This run uses the IHP SG13G2 PDK with a modified .lib file. The gates' delay, capacitance and power values were changed, so the results differ from those of the original IHP SG13G2. The other PDK files (.lef, .gds, wire RC) are unchanged.

--- src/rtl/mem_arbiter.sv ---
// Two-requester arbiter that puts instruction fetches and data accesses onto one single-ported RAM.
// Data has priority, a streak limit protects pending fetches, and a watchdog aborts stalled accesses.
module mem_arbiter #(
    parameter int unsigned MAX_D_STREAK = 4,
    parameter int unsigned TIMEOUT      = 64
) (
    input  logic        CLK,
    input  logic        RST,
    input  logic        iREN,
    input  logic [31:0] iaddr,
    output logic        iwait,
    output logic [31:0] iload,
    input  logic        dREN,
    input  logic        dWEN,
    input  logic [31:0] daddr,
    input  logic [31:0] dstore,
    output logic        dwait,
    output logic [31:0] dload,
    output logic        ramREN,
    output logic        ramWEN,
    output logic [31:0] ramaddr,
    output logic [31:0] ramstore,
    input  logic [31:0] ramload,
    input  logic        ramready,
    output logic [1:0]  grant,
    output logic        err
);

    localparam int unsigned SW = $clog2(MAX_D_STREAK + 1);
    localparam int unsigned TW = (TIMEOUT > 1) ? $clog2(TIMEOUT) : 1;

    typedef enum logic [1:0] {IDLE, I_ACC, D_ACC} state_t;

    state_t        state;
    logic [SW-1:0] streak;
    logic [TW-1:0] tcount;

    logic dreq, i_act, d_act, timeout, i_done, d_done, d_grant;

    assign dreq    = dREN | dWEN;
    assign i_act   = (state == I_ACC) && iREN;
    assign d_act   = (state == D_ACC) && dreq;
    // The watchdog only fires for a request that is still being held.
    assign timeout = (i_act || d_act) && !ramready && (tcount == TW'(TIMEOUT - 1));
    assign i_done  = i_act && (ramready || timeout);
    assign d_done  = d_act && (ramready || timeout);
    assign d_grant = dreq && !(iREN && (streak == SW'(MAX_D_STREAK)));

    assign iwait = iREN && !i_done;
    assign dwait = dreq && !d_done;
    assign iload = (i_act && ramready) ? ramload : 32'h0;
    assign dload = (d_act && dREN && !dWEN && ramready) ? ramload : 32'h0;

    // RAM strobes follow the live request so a withdrawn request drops them at once.
    assign ramREN   = ((state == I_ACC) && iREN) || ((state == D_ACC) && dREN && !dWEN);
    assign ramWEN   = (state == D_ACC) && dWEN;
    assign ramaddr  = (state == I_ACC) ? iaddr : ((state == D_ACC) ? daddr : 32'h0);
    assign ramstore = (state == D_ACC) ? dstore : 32'h0;

    always_ff @(posedge CLK) begin
        if (RST) begin
            state  <= IDLE;
            streak <= '0;
            tcount <= '0;
            err    <= 1'b0;
            grant  <= 2'b00;
        end else begin
            case (state)
                IDLE: begin
                    tcount <= '0;
                    if (d_grant) begin
                        state <= D_ACC;
                        grant <= 2'b10;
                        if (!iREN)
                            streak <= '0;
                        else if (streak != SW'(MAX_D_STREAK))
                            streak <= streak + SW'(1);
                    end else if (iREN) begin
                        state  <= I_ACC;
                        grant  <= 2'b01;
                        streak <= '0;
                    end
                end
                I_ACC: begin
                    if (!iREN || ramready || timeout) begin
                        state <= IDLE;
                        grant <= 2'b00;
                    end else begin
                        tcount <= tcount + TW'(1);
                    end
                    if (timeout)
                        err <= 1'b1;
                end
                D_ACC: begin
                    if (!dreq || ramready || timeout) begin
                        state <= IDLE;
                        grant <= 2'b00;
                    end else begin
                        tcount <= tcount + TW'(1);
                    end
                    if (timeout)
                        err <= 1'b1;
                end
                default: begin
                    state <= IDLE;
                    grant <= 2'b00;
                end
            endcase
        end
    end

endmodule
--- config.mk ---
export PLATFORM = ihp-sg13g2
export DESIGN_NAME = mem_arbiter
export DESIGN_NICKNAME = d
export VERILOG_FILES = /design/src/rtl/mem_arbiter.sv
export SDC_FILE = /design/constraint.sdc
export NUM_CORES = 1
export LEC_CHECK = 0
export ABC_AREA = 1
export BUFFER_PORTS_ARGS = -buffer_cell sg13g2_buf_2
export CAP_MARGIN = 20
export CORE_UTILIZATION = 39
export CTS_BUF_LIST = sg13g2_buf_8
export DETAILED_ROUTE_END_ITERATION = 12
export LIB_FILES = /design/modified/sg13g2_stdcell_typ_1p20V_25C.lib
export PLACE_DENSITY = 0.95
export SETUP_SLACK_MARGIN = 0.4
export SLEW_MARGIN = 20
export SYNTH_ARGS = -nofsm -noshare
export SYNTH_HDL_FRONTEND = slang
export SYNTH_SLANG_ARGS = --single-unit
--- constraint.sdc ---
create_clock -name CLK -period 3.3 [get_ports CLK]
set_clock_uncertainty 0.1 [all_clocks]
set_input_delay 0.66 -clock CLK [delete_from_list [all_inputs] [get_ports CLK]]
set_output_delay 0.66 -clock CLK [all_outputs]
set_load 0.005 [all_outputs]
--- ihp-sg13g2_excerpts/config.mk ---
# Some lines of ihp-sg13g2/config.mk
# The design's config.mk overrides what is set with ?=.
export DONT_USE_CELLS += \
sg13g2_lgcp_1 \
sg13g2_sighold \
sg13g2_slgcp_1 \
sg13g2_dfrbp_2
export CORE_MARGIN ?= 17.5
export PLACE_DENSITY ?= 0.65
export MIN_ROUTING_LAYER    ?= Metal2
export MAX_ROUTING_LAYER    ?= Metal5
--- ihp-sg13g2_excerpts/tech.lef ---
# Some lines of ihp-sg13g2/lef/sg13g2_tech.lef
LAYER Metal2
  TYPE ROUTING ;
  DIRECTION VERTICAL ;
  PITCH 0.48 ;
  WIDTH 0.20 ;
END Metal2
LAYER Metal3
  TYPE ROUTING ;
  DIRECTION HORIZONTAL ;
  PITCH 0.42 ;
  WIDTH 0.20 ;
END Metal3
LAYER Metal4
  TYPE ROUTING ;
  DIRECTION VERTICAL ;
  PITCH 0.48 ;
  WIDTH 0.20 ;
END Metal4
LAYER Metal5
  TYPE ROUTING ;
  DIRECTION HORIZONTAL ;
  PITCH 0.42 ;
  WIDTH 0.20 ;
END Metal5
# Some lines of ihp-sg13g2/lef/sg13g2_stdcell.lef
SITE CoreSite
  CLASS CORE ;
  SIZE 0.48 BY 3.78 ;
END CoreSite
--- ihp-sg13g2_excerpts/setRC.tcl ---
# Some lines of ihp-sg13g2/setRC.tcl
# kohm/um and pF/um, for estimates until the routed wires are extracted.
set_layer_rc -layer Metal2 -resistance 2.53519E-03 -capacitance 1.69121E-04
set_layer_rc -layer Metal3 -resistance 1.54329E-03 -capacitance 1.82832E-04
set_layer_rc -layer Metal4 -resistance 6.31424E-04 -capacitance 1.66454E-04
set_layer_rc -layer Metal5 -resistance 6.84051E-04 -capacitance 8.57431E-05
set_wire_rc -signal -resistance 2.07259E-03 -capacitance 1.73072E-04
set_wire_rc -clock -resistance 2.48603E-03 -capacitance 1.44812E-04
--- ihp-sg13g2_excerpts/modified/cells.lib ---
/* Modified .lib (not the original IHP SG13G2 values) */
/* An excerpt, not the whole library; the values are the modified ones that the flow read. Cells:
   for some kinds of gate, the type with the most total area after synthesis of run 1. It also
   covers part of the worst setup path after layout of run 1. Delay tables are given for some arcs
   of that path, cut to the rows and columns near its slews and loads. Further tables are examples,
   with their first few index points only. Other cells, attributes and tables are omitted. */
/* /design/modified/sg13g2_stdcell_typ_1p20V_25C.lib (modified) */
library (sg13g2_stdcell_typ_1p20V_25C) {
  delay_model : table_lookup;
  capacitive_load_unit (1,pf);
  leakage_power_unit : "1pW";
  time_unit : "1ns";
  voltage_unit : "1V";
  nom_voltage : 1.2;
  power_lut_template (POWER_7x7ds1) {
    variable_1 : input_transition_time;
    variable_2 : total_output_net_capacitance;
  }
  lu_table_template (TIMING_DELAY_7x7ds1) {
    variable_1 : input_net_transition;
    variable_2 : total_output_net_capacitance;
  }
  power_lut_template (passive_POWER_7x1ds1) {
    variable_1 : input_transition_time;
  }
  cell (sg13g2_and3_1) {
    area : 12.7008;
    cell_leakage_power : 349.056;
    pin (X) {
      direction : "output";
      function : "(A*B*C)";
      timing () {
        related_pin : "A";
        timing_sense : positive_unate;
        timing_type : combinational;
        cell_rise (TIMING_DELAY_7x7ds1) {
          index_1 ("0.0186, 0.0966, 0.174");
          index_2 ("0.001, 0.0234");
          values ( \
            "0.125861, 0.231711", \
            "0.17038, 0.276945", \
            "0.202789, 0.311503" \
          );
        }
      }
    }
    pin (A) {
      direction : "input";
      capacitance : 0.00207929;
      rise_capacitance : 0.00207345;
      fall_capacitance : 0.00208512;
    }
    pin (B) {
      direction : "input";
      capacitance : 0.00206182;
      rise_capacitance : 0.00209635;
      fall_capacitance : 0.00202728;
    }
    pin (C) {
      direction : "input";
      capacitance : 0.00206843;
      rise_capacitance : 0.00211282;
      fall_capacitance : 0.00202405;
    }
  }
  cell (sg13g2_buf_1) {
    area : 7.2576;
    cell_leakage_power : 217.324;
    pin (X) {
      direction : "output";
      function : "A";
    }
    pin (A) {
      direction : "input";
      capacitance : 0.00237656;
      rise_capacitance : 0.00240737;
      fall_capacitance : 0.00234575;
    }
  }
  cell (sg13g2_buf_2) {
    area : 9.072;
    pin (X) {
      direction : "output";
      function : "A";
      timing () {
        related_pin : "A";
        timing_sense : positive_unate;
        timing_type : combinational;
        cell_rise (TIMING_DELAY_7x7ds1) {
          index_1 ("0.0186, 0.0966, 0.174, 0.3294");
          index_2 ("0.001, 0.0468, 0.078");
          values ( \
            "0.0487794, 0.109796, 0.147871", \
            "0.0813523, 0.143309, 0.181343", \
            "0.102428, 0.165673, 0.203765", \
            "0.132929, 0.199854, 0.237326" \
          );
        }
      }
    }
    pin (A) {
      direction : "input";
      capacitance : 0.00275022;
      rise_capacitance : 0.00279615;
      fall_capacitance : 0.0027043;
    }
  }
  cell (sg13g2_dfrbpq_1) {
    area : 48.9888;
    cell_leakage_power : 796.405;
    pin (Q) {
      direction : "output";
      function : "IQ";
      timing () {
        related_pin : "CLK";
        timing_sense : non_unate;
        timing_type : rising_edge;
        cell_rise (TIMING_DELAY_7x7ds1) {
          index_1 ("0.0186, 0.0966");
          index_2 ("0.001, 0.0234, 0.039");
          values ( \
            "0.131302, 0.186107, 0.222492", \
            "0.162862, 0.21815, 0.254633" \
          );
        }
      }
    }
    pin (CLK) {
      direction : "input";
      capacitance : 0.00252041;
      rise_capacitance : 0.00270211;
      fall_capacitance : 0.00230842;
      internal_power () {
        rise_power (passive_POWER_7x1ds1) {
          index_1 ("0.0186, 0.0966");
          values ( \
            "0.0082851, 0.00799537" \
          );
        }
      }
    }
    pin (D) {
      direction : "input";
      capacitance : 0.00129185;
      rise_capacitance : 0.00128267;
      fall_capacitance : 0.00130105;
    }
    pin (RESET_B) {
      direction : "input";
      capacitance : 0.00462886;
      rise_capacitance : 0.0046379;
      fall_capacitance : 0.00462133;
    }
    ff (IQ,IQN) {
      clear : "RESET_B'";
      clocked_on : "CLK";
      next_state : "D";
    }
  }
  cell (sg13g2_inv_1) {
    area : 5.4432;
    cell_leakage_power : 96.3949;
    pin (Y) {
      direction : "output";
      function : "!(A)";
      timing () {
        related_pin : "A";
        timing_sense : negative_unate;
        timing_type : combinational;
        cell_rise (TIMING_DELAY_7x7ds1) {
          index_1 ("0.0186, 0.0966, 0.174");
          index_2 ("0.001, 0.0234, 0.039");
          values ( \
            "0.0172743, 0.0713134, 0.107635", \
            "0.0334601, 0.106998, 0.144767", \
            "0.0415458, 0.135265, 0.177439" \
          );
        }
      }
      internal_power () {
        related_pin : "A";
        rise_power (POWER_7x7ds1) {
          index_1 ("0.0186, 0.0966");
          index_2 ("0.001, 0.0234, 0.039");
          values ( \
            "0.00160947, 0.00206968, 0.00206335", \
            "0.001609, 0.0018135, 0.00189476" \
          );
        }
      }
    }
    pin (A) {
      direction : "input";
      capacitance : 0.00255203;
      rise_capacitance : 0.00259809;
      fall_capacitance : 0.00250598;
    }
  }
  cell (sg13g2_nand2_1) {
    area : 7.2576;
    cell_leakage_power : 132.43;
    pin (Y) {
      direction : "output";
      function : "!(A*B)";
      internal_power () {
        related_pin : "B";
        rise_power (POWER_7x7ds1) {
          index_1 ("0.0186, 0.0966");
          index_2 ("0.001, 0.0234");
          values ( \
            "0.00182224, 0.00196007", \
            "0.00167973, 0.0018329" \
          );
        }
      }
    }
    pin (A) {
      direction : "input";
      capacitance : 0.00337654;
      rise_capacitance : 0.00342534;
      fall_capacitance : 0.00332774;
    }
    pin (B) {
      direction : "input";
      capacitance : 0.0034844;
      rise_capacitance : 0.00362236;
      fall_capacitance : 0.00334643;
    }
  }
  cell (sg13g2_nand2b_1) {
    area : 9.072;
    pin (Y) {
      direction : "output";
      function : "!(!A_N*B)";
      timing () {
        related_pin : "A_N";
        timing_sense : positive_unate;
        timing_type : combinational;
        cell_fall (TIMING_DELAY_7x7ds1) {
          index_1 ("0.0966, 0.174");
          index_2 ("0.0234, 0.039");
          values ( \
            "0.189572, 0.253163", \
            "0.209648, 0.273241" \
          );
        }
      }
    }
    pin (A_N) {
      direction : "input";
      capacitance : 0.00262335;
      rise_capacitance : 0.00265836;
      fall_capacitance : 0.00258834;
    }
    pin (B) {
      direction : "input";
      capacitance : 0.00353968;
      rise_capacitance : 0.00367814;
      fall_capacitance : 0.00340124;
    }
  }
  cell (sg13g2_nand3b_1) {
    area : 12.7008;
    pin (Y) {
      direction : "output";
      function : "!(!A_N*B*C)";
      timing () {
        related_pin : "A_N";
        timing_sense : positive_unate;
        timing_type : combinational;
        cell_fall (TIMING_DELAY_7x7ds1) {
          index_1 ("0.0186, 0.0966");
          index_2 ("0.001, 0.0234, 0.039");
          values ( \
            "0.0753866, 0.211916, 0.304304", \
            "0.106632, 0.243181, 0.335833" \
          );
        }
      }
    }
    pin (A_N) {
      direction : "input";
      capacitance : 0.0026004;
      rise_capacitance : 0.00263545;
      fall_capacitance : 0.00256533;
    }
    pin (B) {
      direction : "input";
      capacitance : 0.00347852;
      rise_capacitance : 0.00360218;
      fall_capacitance : 0.00335483;
    }
    pin (C) {
      direction : "input";
      capacitance : 0.00349811;
      rise_capacitance : 0.00364005;
      fall_capacitance : 0.00335618;
    }
  }
  cell (sg13g2_nor2_1) {
    area : 7.2576;
    cell_leakage_power : 109.459;
    pin (Y) {
      direction : "output";
      function : "!(A+B)";
      timing () {
        related_pin : "B";
        timing_sense : negative_unate;
        timing_type : combinational;
        cell_rise (TIMING_DELAY_7x7ds1) {
          index_1 ("0.0966, 0.174");
          index_2 ("0.001, 0.0234");
          values ( \
            "0.0723147, 0.251953", \
            "0.087636, 0.293197" \
          );
        }
      }
    }
    pin (A) {
      direction : "input";
      capacitance : 0.00270621;
      rise_capacitance : 0.00268084;
      fall_capacitance : 0.00273157;
    }
    pin (B) {
      direction : "input";
      capacitance : 0.00259796;
      rise_capacitance : 0.00266357;
      fall_capacitance : 0.00253235;
    }
  }
  cell (sg13g2_o21ai_1) {
    area : 9.072;
    cell_leakage_power : 314.067;
    pin (Y) {
      direction : "output";
      function : "!((A1+A2)*B1)";
      timing () {
        related_pin : "A1";
        timing_sense : negative_unate;
        timing_type : combinational;
        cell_rise (TIMING_DELAY_7x7ds1) {
          index_1 ("0.0186, 0.0966");
          index_2 ("0.001, 0.0234");
          values ( \
            "0.0608258, 0.203501", \
            "0.086767, 0.232989" \
          );
        }
      }
    }
    pin (A1) {
      direction : "input";
      capacitance : 0.00407958;
      rise_capacitance : 0.00419166;
      fall_capacitance : 0.00396749;
    }
    pin (A2) {
      direction : "input";
      capacitance : 0.00404213;
      rise_capacitance : 0.00426832;
      fall_capacitance : 0.00381593;
    }
    pin (B1) {
      direction : "input";
      capacitance : 0.00388365;
      rise_capacitance : 0.00399254;
      fall_capacitance : 0.00377476;
    }
  }
  cell (sg13g2_tiehi) {
    area : 7.2576;
    cell_leakage_power : 96.3897;
    pin (L_HI) {
      direction : "output";
      function : "1";
    }
  }
  cell (sg13g2_xnor2_1) {
    area : 14.5152;
    cell_leakage_power : 286.307;
    pin (Y) {
      direction : "output";
      function : "!(A^B)";
      timing () {
        related_pin : "A";
        timing_sense : non_unate;
        timing_type : combinational;
        cell_rise (TIMING_DELAY_7x7ds1) {
          index_1 ("0.0186, 0.0966");
          index_2 ("0.001, 0.0234, 0.039");
          values ( \
            "0.0440608, 0.150996, 0.223841", \
            "0.0663696, 0.177052, 0.250192" \
          );
        }
      }
    }
    pin (A) {
      direction : "input";
      capacitance : 0.00584666;
      rise_capacitance : 0.00588118;
      fall_capacitance : 0.00581214;
    }
    pin (B) {
      direction : "input";
      capacitance : 0.00529184;
      rise_capacitance : 0.00531399;
      fall_capacitance : 0.00526969;
    }
  }
}
The following results are with the modified .lib, not the original.
# Use of the excerpt's cells after synthesis of run 1
[synth_cell_usage]
columns = ["cell_type", "count", "area_um2"]
rows = [
  ["inv_1", 129, 702.2],
  ["nand2_1", 93, 675.0],
  ["dfrbpq_1", 12, 587.9],
  ["nor2_1", 74, 537.1],
  ["o21ai_1", 43, 390.1],
  ["buf_1", 16, 116.1],
  ["xnor2_1", 2, 29.0],
  ["nand2b_1", 2, 18.1],
  ["and3_1", 1, 12.7],
  ["nand3b_1", 1, 12.7],
  ["buf_2", 1, 9.1],
  ["tiehi", 1, 7.3],
  ["other types (7)", 20, 201.4],
  ["total", 395, 3298.6],
]

# Cell delays on the worst setup path of the routed design of run 1
# With extracted wires. A load is pins plus wire; the timer also models wire resistance, so a delay can differ from the table's value at that load.
[layout_path_start]
path_type = "in2out"
port_arrival_ns = 0.6600
[layout_path_arcs]
columns = ["cell_type", "pins", "edge_in_out", "wire_delay_in_ns", "input_transition_ns", "fanout", "load_cap_pF", "cell_delay_ns"]
rows = [
  ["buf_2", "A -> X", "fall -> fall", 0.0002, 0.0004, 3, 0.0150, 0.0619],
  ["nand3b_1", "A_N -> Y", "fall -> fall", 0.0002, 0.0299, 2, 0.0080, 0.1226],
  ["nand2b_1", "A_N -> Y", "fall -> fall", 0.0000, 0.0980, 7, 0.0289, 0.2122],
  ["buf_1", "A -> X", "fall -> fall", 0.0005, 0.1717, 5, 0.0169, 0.1270],
  ["buf_1", "A -> X", "fall -> fall", 0.0001, 0.0552, 6, 0.0199, 0.1000],
  ["buf_1", "A -> X", "fall -> fall", 0.0002, 0.0608, 8, 0.0388, 0.1396],
  ["nor2_1", "B -> Y", "fall -> rise", 0.0009, 0.1091, 1, 0.0086, 0.1370],
  ["buf_2", "A -> X", "rise -> rise", 0.0001, 0.1224, 1, 0.0132, 0.1050],
]
[layout_path_end]
arrival_time_ns = 1.6678
required_time_ns = 2.5400
setup_slack_ns = 0.8722

The following results are with the modified .lib, not the original.
==> flow_metrics.env, run 1 <==
export IMPL_status="finished clean"
export IMPL_fin_crit_ns=2.43
export IMPL_gr_total_overflow=0
export IMPL_syn_to_final_growth_pct=79.5
export IMPL_power_density_nw_per_um2=78.4
export IMPL_syn_area_um2=3300
export IMPL_tap_cells=0
export IMPL_synth_area_top_cells="inv_1, nand2_1, dfrbpq_1, nor2_1, o21ai_1"
export IMPL_dieArea_um2=16100
export IMPL_slowest_stage="nand2b_1"
export IMPL_fin_setup_tns_ns=0
export IMPL_slew_violations=0
export IMPL_crit_fanout=8
export IMPL_viasPerCell=4.93
export IMPL_synth_cell_types=19
export IMPL_ctsHoldBuffers=0
export IMPL_timing_final_crit_share=0.736
export IMPL_grt_pass1_wl_mm=22.6
export IMPL_grt_util_all_layers=0.130
export IMPL_synth_most_common_cell="inv_1"
export IMPL_endpoint="dload[29]"
export IMPL_fillers=431
export IMPL_worst_r2r_cell_count=11
export IMPL_arrival_ns=1.67
export IMPL_synth_top_area_cell="inv_1"
export IMPL_worstMarginPinSlew_ns=0.314
export IMPL_crit_path_start="dWEN"
export IMPL_layout_drive_gt1_share=0.403
export IMPL_reg2reg_slack_ns=1.84
export IMPL_place_congestion=0.548
export IMPL_crit_type="input port to output pin"
export IMPL_drv_fanout=0
export IMPL_route_metal4_wl_um=968
export IMPL_initial_utilization=0.414
export IMPL_wl_metal3_mm=6.54
export IMPL_crit_chain="buf_2 -> nand3b_1 -> nand2b_1 -> buf_1 -> buf_1 -> buf_1 -> nor2_1 -> buf_2"
export IMPL_grt_pass1_vias=2911
export IMPL_cp_common_cell="buf_1"
export IMPL_hpwlAfterDp_mm=14.9
export IMPL_cp_end_kind="output pin"
export IMPL_r2r_start="state[0]"
export IMPL_drc_errors=0
export IMPL_dr_total_vias=3370
export IMPL_yosys_area_top_type_share=0.213
export IMPL_start_kind="input port"
export IMPL_ys_warn_count=1
export IMPL_cts_root_buf="buf_8"
export IMPL_setup_violations=0
export IMPL_maxCapViolCount=0
export IMPL_wl_per_cell_um=23.7
export IMPL_ios=269
export IMPL_dp_slack_ns=0.878
export IMPL_tritoncts="built"
export IMPL_cts_buffers_inserted=3
export IMPL_syn_inst=395
export IMPL_multi_input_area_um2=1880
export IMPL_wl_metal2_mm=8.68
export IMPL_cts_buffer_depth=2
export IMPL_hold_viol_final=0
export IMPL_insertion_delay_ns=0.11
export IMPL_cts_resized=0
export IMPL_cp_slowest_stage_delay_ns=0.21
export IMPL_grt_antenna_before_repair=0
export IMPL_synth_ff_type="dfrbpq_1"
export IMPL_seq_area_um2=588
export IMPL_grt_setup_unrepaired="false"
export IMPL_rows=23
export IMPL_irDropWorstVdd_mv=3.80
export IMPL_cts_sinks=12
export IMPL_worst_slew_margin_rel=0.875
export IMPL_synthTopCellsByCount="inv_1, nand2_1, nor2_1"
export IMPL_die_h_um=127
export IMPL_p_leak_nw=300
export IMPL_required_ns=2.54
export IMPL_port_buffers=268
export IMPL_antenna_left=0
export IMPL_avgSynthCellArea_um2=8.35
export IMPL_grt_max_degree=9
export IMPL_core_area_um2=7970
export IMPL_drt_iter0_drc=235
export IMPL_synth_seq_cells=12
export IMPL_clk_pin_slew_ns=0.02
export IMPL_wl_mm=16.2
export IMPL_firstDrtPassIters=4
export IMPL_h_tree_depth=1
export IMPL_reg2reg_to="tcount[3]"
export IMPL_fmax_mhz=412
export IMPL_cts_setup_buffers=0
export IMPL_seq_area_frac_synth=0.178
export IMPL_diodes=0
export IMPL_fin_ws_ns=0.872
export IMPL_die_w_um=127
export IMPL_holdCritPathClass="flip-flop to flip-flop"
export IMPL_nets=819
[layout by cell type (no fill, tap or decap)]
cell type  Yosys  layout
xor2_1         1       1
nor2_1        74      74
nor2b_1        2       2
inv_1        129     129
o21ai_1       43      43
buf_2          1     268
nand2b_1       2       2
nand3b_1       1       1
dfrbpq_1      12      12
nor2_2         1       1
and3_1         1       1
tiehi          1      12
nor3_2         1       1
xnor2_1        2       2
nand2_1       93      93
nand4_1        1       1
nand2_2        2       2
nand3_1       12      12
buf_1         16      23
buf_8          0       3
[how the worst min path moves through the flow]
| stage | startpoint | endpoint | slack [ns] | cells past startpoint |
|---|---|---|---|---|
| 2_1_floorplan | err | err | 0.16 | 2 |
| 3_5_place_dp | err | err | 0.18 | 2 |
| 3_3_place_gp | err | err | 0.17 | 2 |
| 4_1_cts | err | err | 0.19 | 2 |
| 5_1_grt | err | err | 0.20 | 2 |
| 6_report | err | err | 0.19 | 2 |
[per-stage QoR]
stage	power (mW)	util	std cells	area, µm²	hold WS (ns)
6_report	0.464	0.743	683	5920	0.189
5_1_grt	0.497	0.743	683	5920	0.204
4_1_cts	0.466	0.743	683	5920	0.191
3_5_place_dp	0.367	0.734	680	5850	0.181
3_3_place_gp	0.358	0.734	680	5850	0.170
2_1_floorplan	0.242	-	406	3380	0.165
[worst max-delay path: cells and delay by family]
kind                   cells  cell delay, ns
AND/OR/NAND/NOR            3            0.47
buffers and inverters      5            0.53
[area by class of cell]
cell class | count | share of cell area
tie cells | 12 | 0.0147
repair buffers | 291 | 0.439
multi-input cells | 236 | 0.317
inverters | 129 | 0.119
flip-flops and latches | 12 | 0.0993
clock buffers | 3 | 0.0119
[sequential cells by signal, indices dropped and copies added, names as in the netlist]
| name | flops |
|---|---|
| streak | 3 |
| state | 2 |
| tcount | 6 |
| err | 1 |
[where the power goes]
part | internal (mW) | switching [mW]
clock | 0.0610 | 0.0353
combinational | 0.0949 | 0.114
sequential | 0.155 | 0.00375
total | 0.310 | 0.154
[logic make-up after synthesis]
family          after synthesis  share of synthesized area
simple gates                190                      0.437
buf+inv                     146                      0.251
compound gates               43                      0.118
flops                        12                      0.178
xor+xnor                      3                     0.0132
other cells                   1                    0.00220
[layer usage]
layer   up-vias  track usage  share of wire
Metal5        -            0              0
Metal3      166        0.178           0.40
Metal4        0            0          0.060
Metal1     1682            -              -
Metal2     1522        0.362           0.54
No activity file was read; power rests on OpenSTA's default activity.
==> run 2: changes to the inputs <==
ABC_AREA = 0   (was 1)
CORE_UTILIZATION = 34   (was 39)
clock period = 2.35 ns   (was 3.3 ns; I/O delays follow)
The following results are with the modified .lib, not the original.
==> flow_metrics.env, run 2 <==
export IMPL_status="finished clean"
export IMPL_firstDrtPassIters=5
export IMPL_ys_warn_count=1
export IMPL_grt_pass1_wl_mm=21.9
export IMPL_antenna_left=0
export IMPL_cts_root_buf="buf_8"
export IMPL_yosys_area_top_type_share=0.294
export IMPL_holdCritPathClass="flip-flop to flip-flop"
export IMPL_worstMarginPinSlew_ns=0.417
export IMPL_cp_common_cell="buf_2"
export IMPL_synth_top_area_cell="and2_1"
export IMPL_maxCapViolCount=0
export IMPL_placed_cell_area_um2=5500
export IMPL_clk_pin_slew_ns=0.02
export IMPL_cp_slowest_stage_delay_ns=0.19
export IMPL_port_buffers=268
export IMPL_drt_iter0_drc=212
export IMPL_slew_violations=0
export IMPL_hold_viol_final=0
export IMPL_fmax_mhz=533
export IMPL_fin_setup_tns_ns=0
export IMPL_synthTopCellsByCount="and2_1, inv_1, a22oi_1"
export IMPL_initial_utilization=0.351
export IMPL_dp_cells=566
export IMPL_dieArea_um2=16500
export IMPL_drc_errors=0
export IMPL_p_leak_nw=399
export IMPL_fin_crit_ns=1.88
export IMPL_top_layer_used="Metal5"
export IMPL_synth_area_top_cells="and2_1, dfrbpq_1, a22oi_1, inv_1, a21oi_1"
export IMPL_crit_buf_inv=5
export IMPL_cts_buffer_depth=2
export IMPL_synth_cell_types=28
export IMPL_irDropWorstVdd_mv=0.643
export IMPL_start_kind="input port"
export IMPL_required_ns=1.78
export IMPL_avgSynthCellArea_um2=10.6
export IMPL_die_w_um=128
export IMPL_tritoncts="built"
export IMPL_gr_total_overflow=0
export IMPL_route_metal4_wl_um=681
export IMPL_layout_commonest_cell="buf_2"
export IMPL_power_density_nw_per_um2=111
export IMPL_syn_area_um2=2970
export IMPL_diodes=0
export IMPL_worst_slew_margin_rel=0.834
export IMPL_place_congestion=0.640
export IMPL_slowest_stage="nor3_2"
export IMPL_grt_setup_unrepaired="true"
export IMPL_nets=715
export IMPL_h_tree_depth=1
export IMPL_hpwlAfterDp_mm=14.4
export IMPL_crit_chain="buf_2 -> inv_1 -> nand2_1 -> nor3_2 -> buf_2 -> buf_2 -> and2_1 -> buf_2"
export IMPL_die_h_um=128
export IMPL_wl_mm=16.1
export IMPL_crit_fanout=8
export IMPL_layout_common_cells="buf_2, and2_1, inv_1"
export IMPL_instances_no_fill=579
export IMPL_grt_max_degree=9
export IMPL_fillers=413
export IMPL_crit_family="simple AND/OR/NAND/NOR gates"
export IMPL_layout_drive_gt1_share=0.496
export IMPL_cp_end_kind="output pin"
export IMPL_rows=24
export IMPL_timing_final_crit_share=0.798
export IMPL_dr_total_vias=3005
export IMPL_viasPerCell=5.19
export IMPL_ctsHoldBuffers=0
export IMPL_wl_metal3_mm=8.91
export IMPL_syn_inst=281
export IMPL_wl_metal2_mm=6.45
export IMPL_syn_to_final_growth_pct=90.5
export IMPL_grt_util_all_layers=0.123
export IMPL_regMostFlops="tcount"
export IMPL_core_area_um2=8450
export IMPL_insertion_delay_ns=0.11
export IMPL_design_area_um2=5660
export IMPL_arrival_ns=1.31
export IMPL_seq_area_frac_synth=0.198
export IMPL_crit_type="input port to output pin"
export IMPL_cts_sinks=12
export IMPL_ios=269
export IMPL_drv_fanout=0
export IMPL_synth_ff_type="dfrbpq_1"
export IMPL_synth_seq_cells=12
export IMPL_cts_buffers_inserted=3
export IMPL_grt_antenna_before_repair=0
export IMPL_synth_most_common_cell="and2_1"
export IMPL_largest_reg_flops=6
export IMPL_grt_pass1_vias=2844
export IMPL_tap_cells=0
export IMPL_reg_top3="tcount: 6 flops, streak: 3 flops, state: 2 flops"
export IMPL_setup_violations=0
export IMPL_wl_per_cell_um=27.8
[run 2: cells by family (layout without fill, tap and decap cells)]
family	after synthesis	count (layout)	share of synthesized area
compound gates	57	57	0.203
buf+inv	62	349	0.132
flops	12	12	0.198
mux	1	1	0.00612
other cells	1	12	0.00245
simple gates	148	148	0.459
[run 2: where the power goes]
group / switching, mW / internal (mW) / total (mW)
clock: 0.0467 / 0.0856 / 0.133
combinational: 0.143 / 0.135 / 0.278
sequential: 0.00648 / 0.214 / 0.220
[run 2: final timing paths]
kind | start | to | slack, ns | depth (start not counted)
max | dWEN | dload[25] | 0.47 | 8
min | tcount[2] | tcount[2] | 0.18 | 2
max reg2reg | state[1] | err | 1.14 | 6
min reg2reg | tcount[2] | tcount[2] | 0.18 | 2
[run 2: layout make-up]
class	count	area (µm²)	area share
timing repair buffer	302	2690	0.475
inverter	44	240	0.0423
sequential	12	588	0.104
tie	12	87.1	0.0154
clock buffer	3	70.8	0.0125
multi-input combinational	206	1980	0.350
[run 2: stage by stage]
step | power, mW | setup slack (ns) | hold slack, ns | utilization
3_3_place_gp | 0.483 | 0.435 | 0.166 | 0.651
2_1_floorplan | 0.318 | 0.793 | 0.151 | -
4_1_cts | 0.628 | 0.455 | 0.180 | 0.660
6_report | 0.630 | 0.474 | 0.178 | 0.669
5_1_grt | 0.666 | 0.385 | 0.201 | 0.669
3_5_place_dp | 0.492 | 0.380 | 0.172 | 0.651
[run 2: timing repair]
item / 4_1_cts / 5_1_grt
hold endpoints to repair: 0 / 0
endpoints found under the setup margin: 16 / 32
pin swaps: 0 / 2
gates resized for setup: 0 / 6
setup buffers: 1 / 9
[run 2: per-layer routing]
| layer | vias up | track usage |
|---|---|---|
| Metal1 | 1501 | - |
| Metal2 | 1365 | 0.268 |
| Metal3 | 135 | 0.222 |
| Metal4 | 4 | 0.00548 |
| Metal5 | - | 0 |
[run 2: worst min-delay path: stages (launching register included)]
cell and delay (ns):
dfrbpq_1 0.16, nand2_1 0.04, o21ai_1 0.04
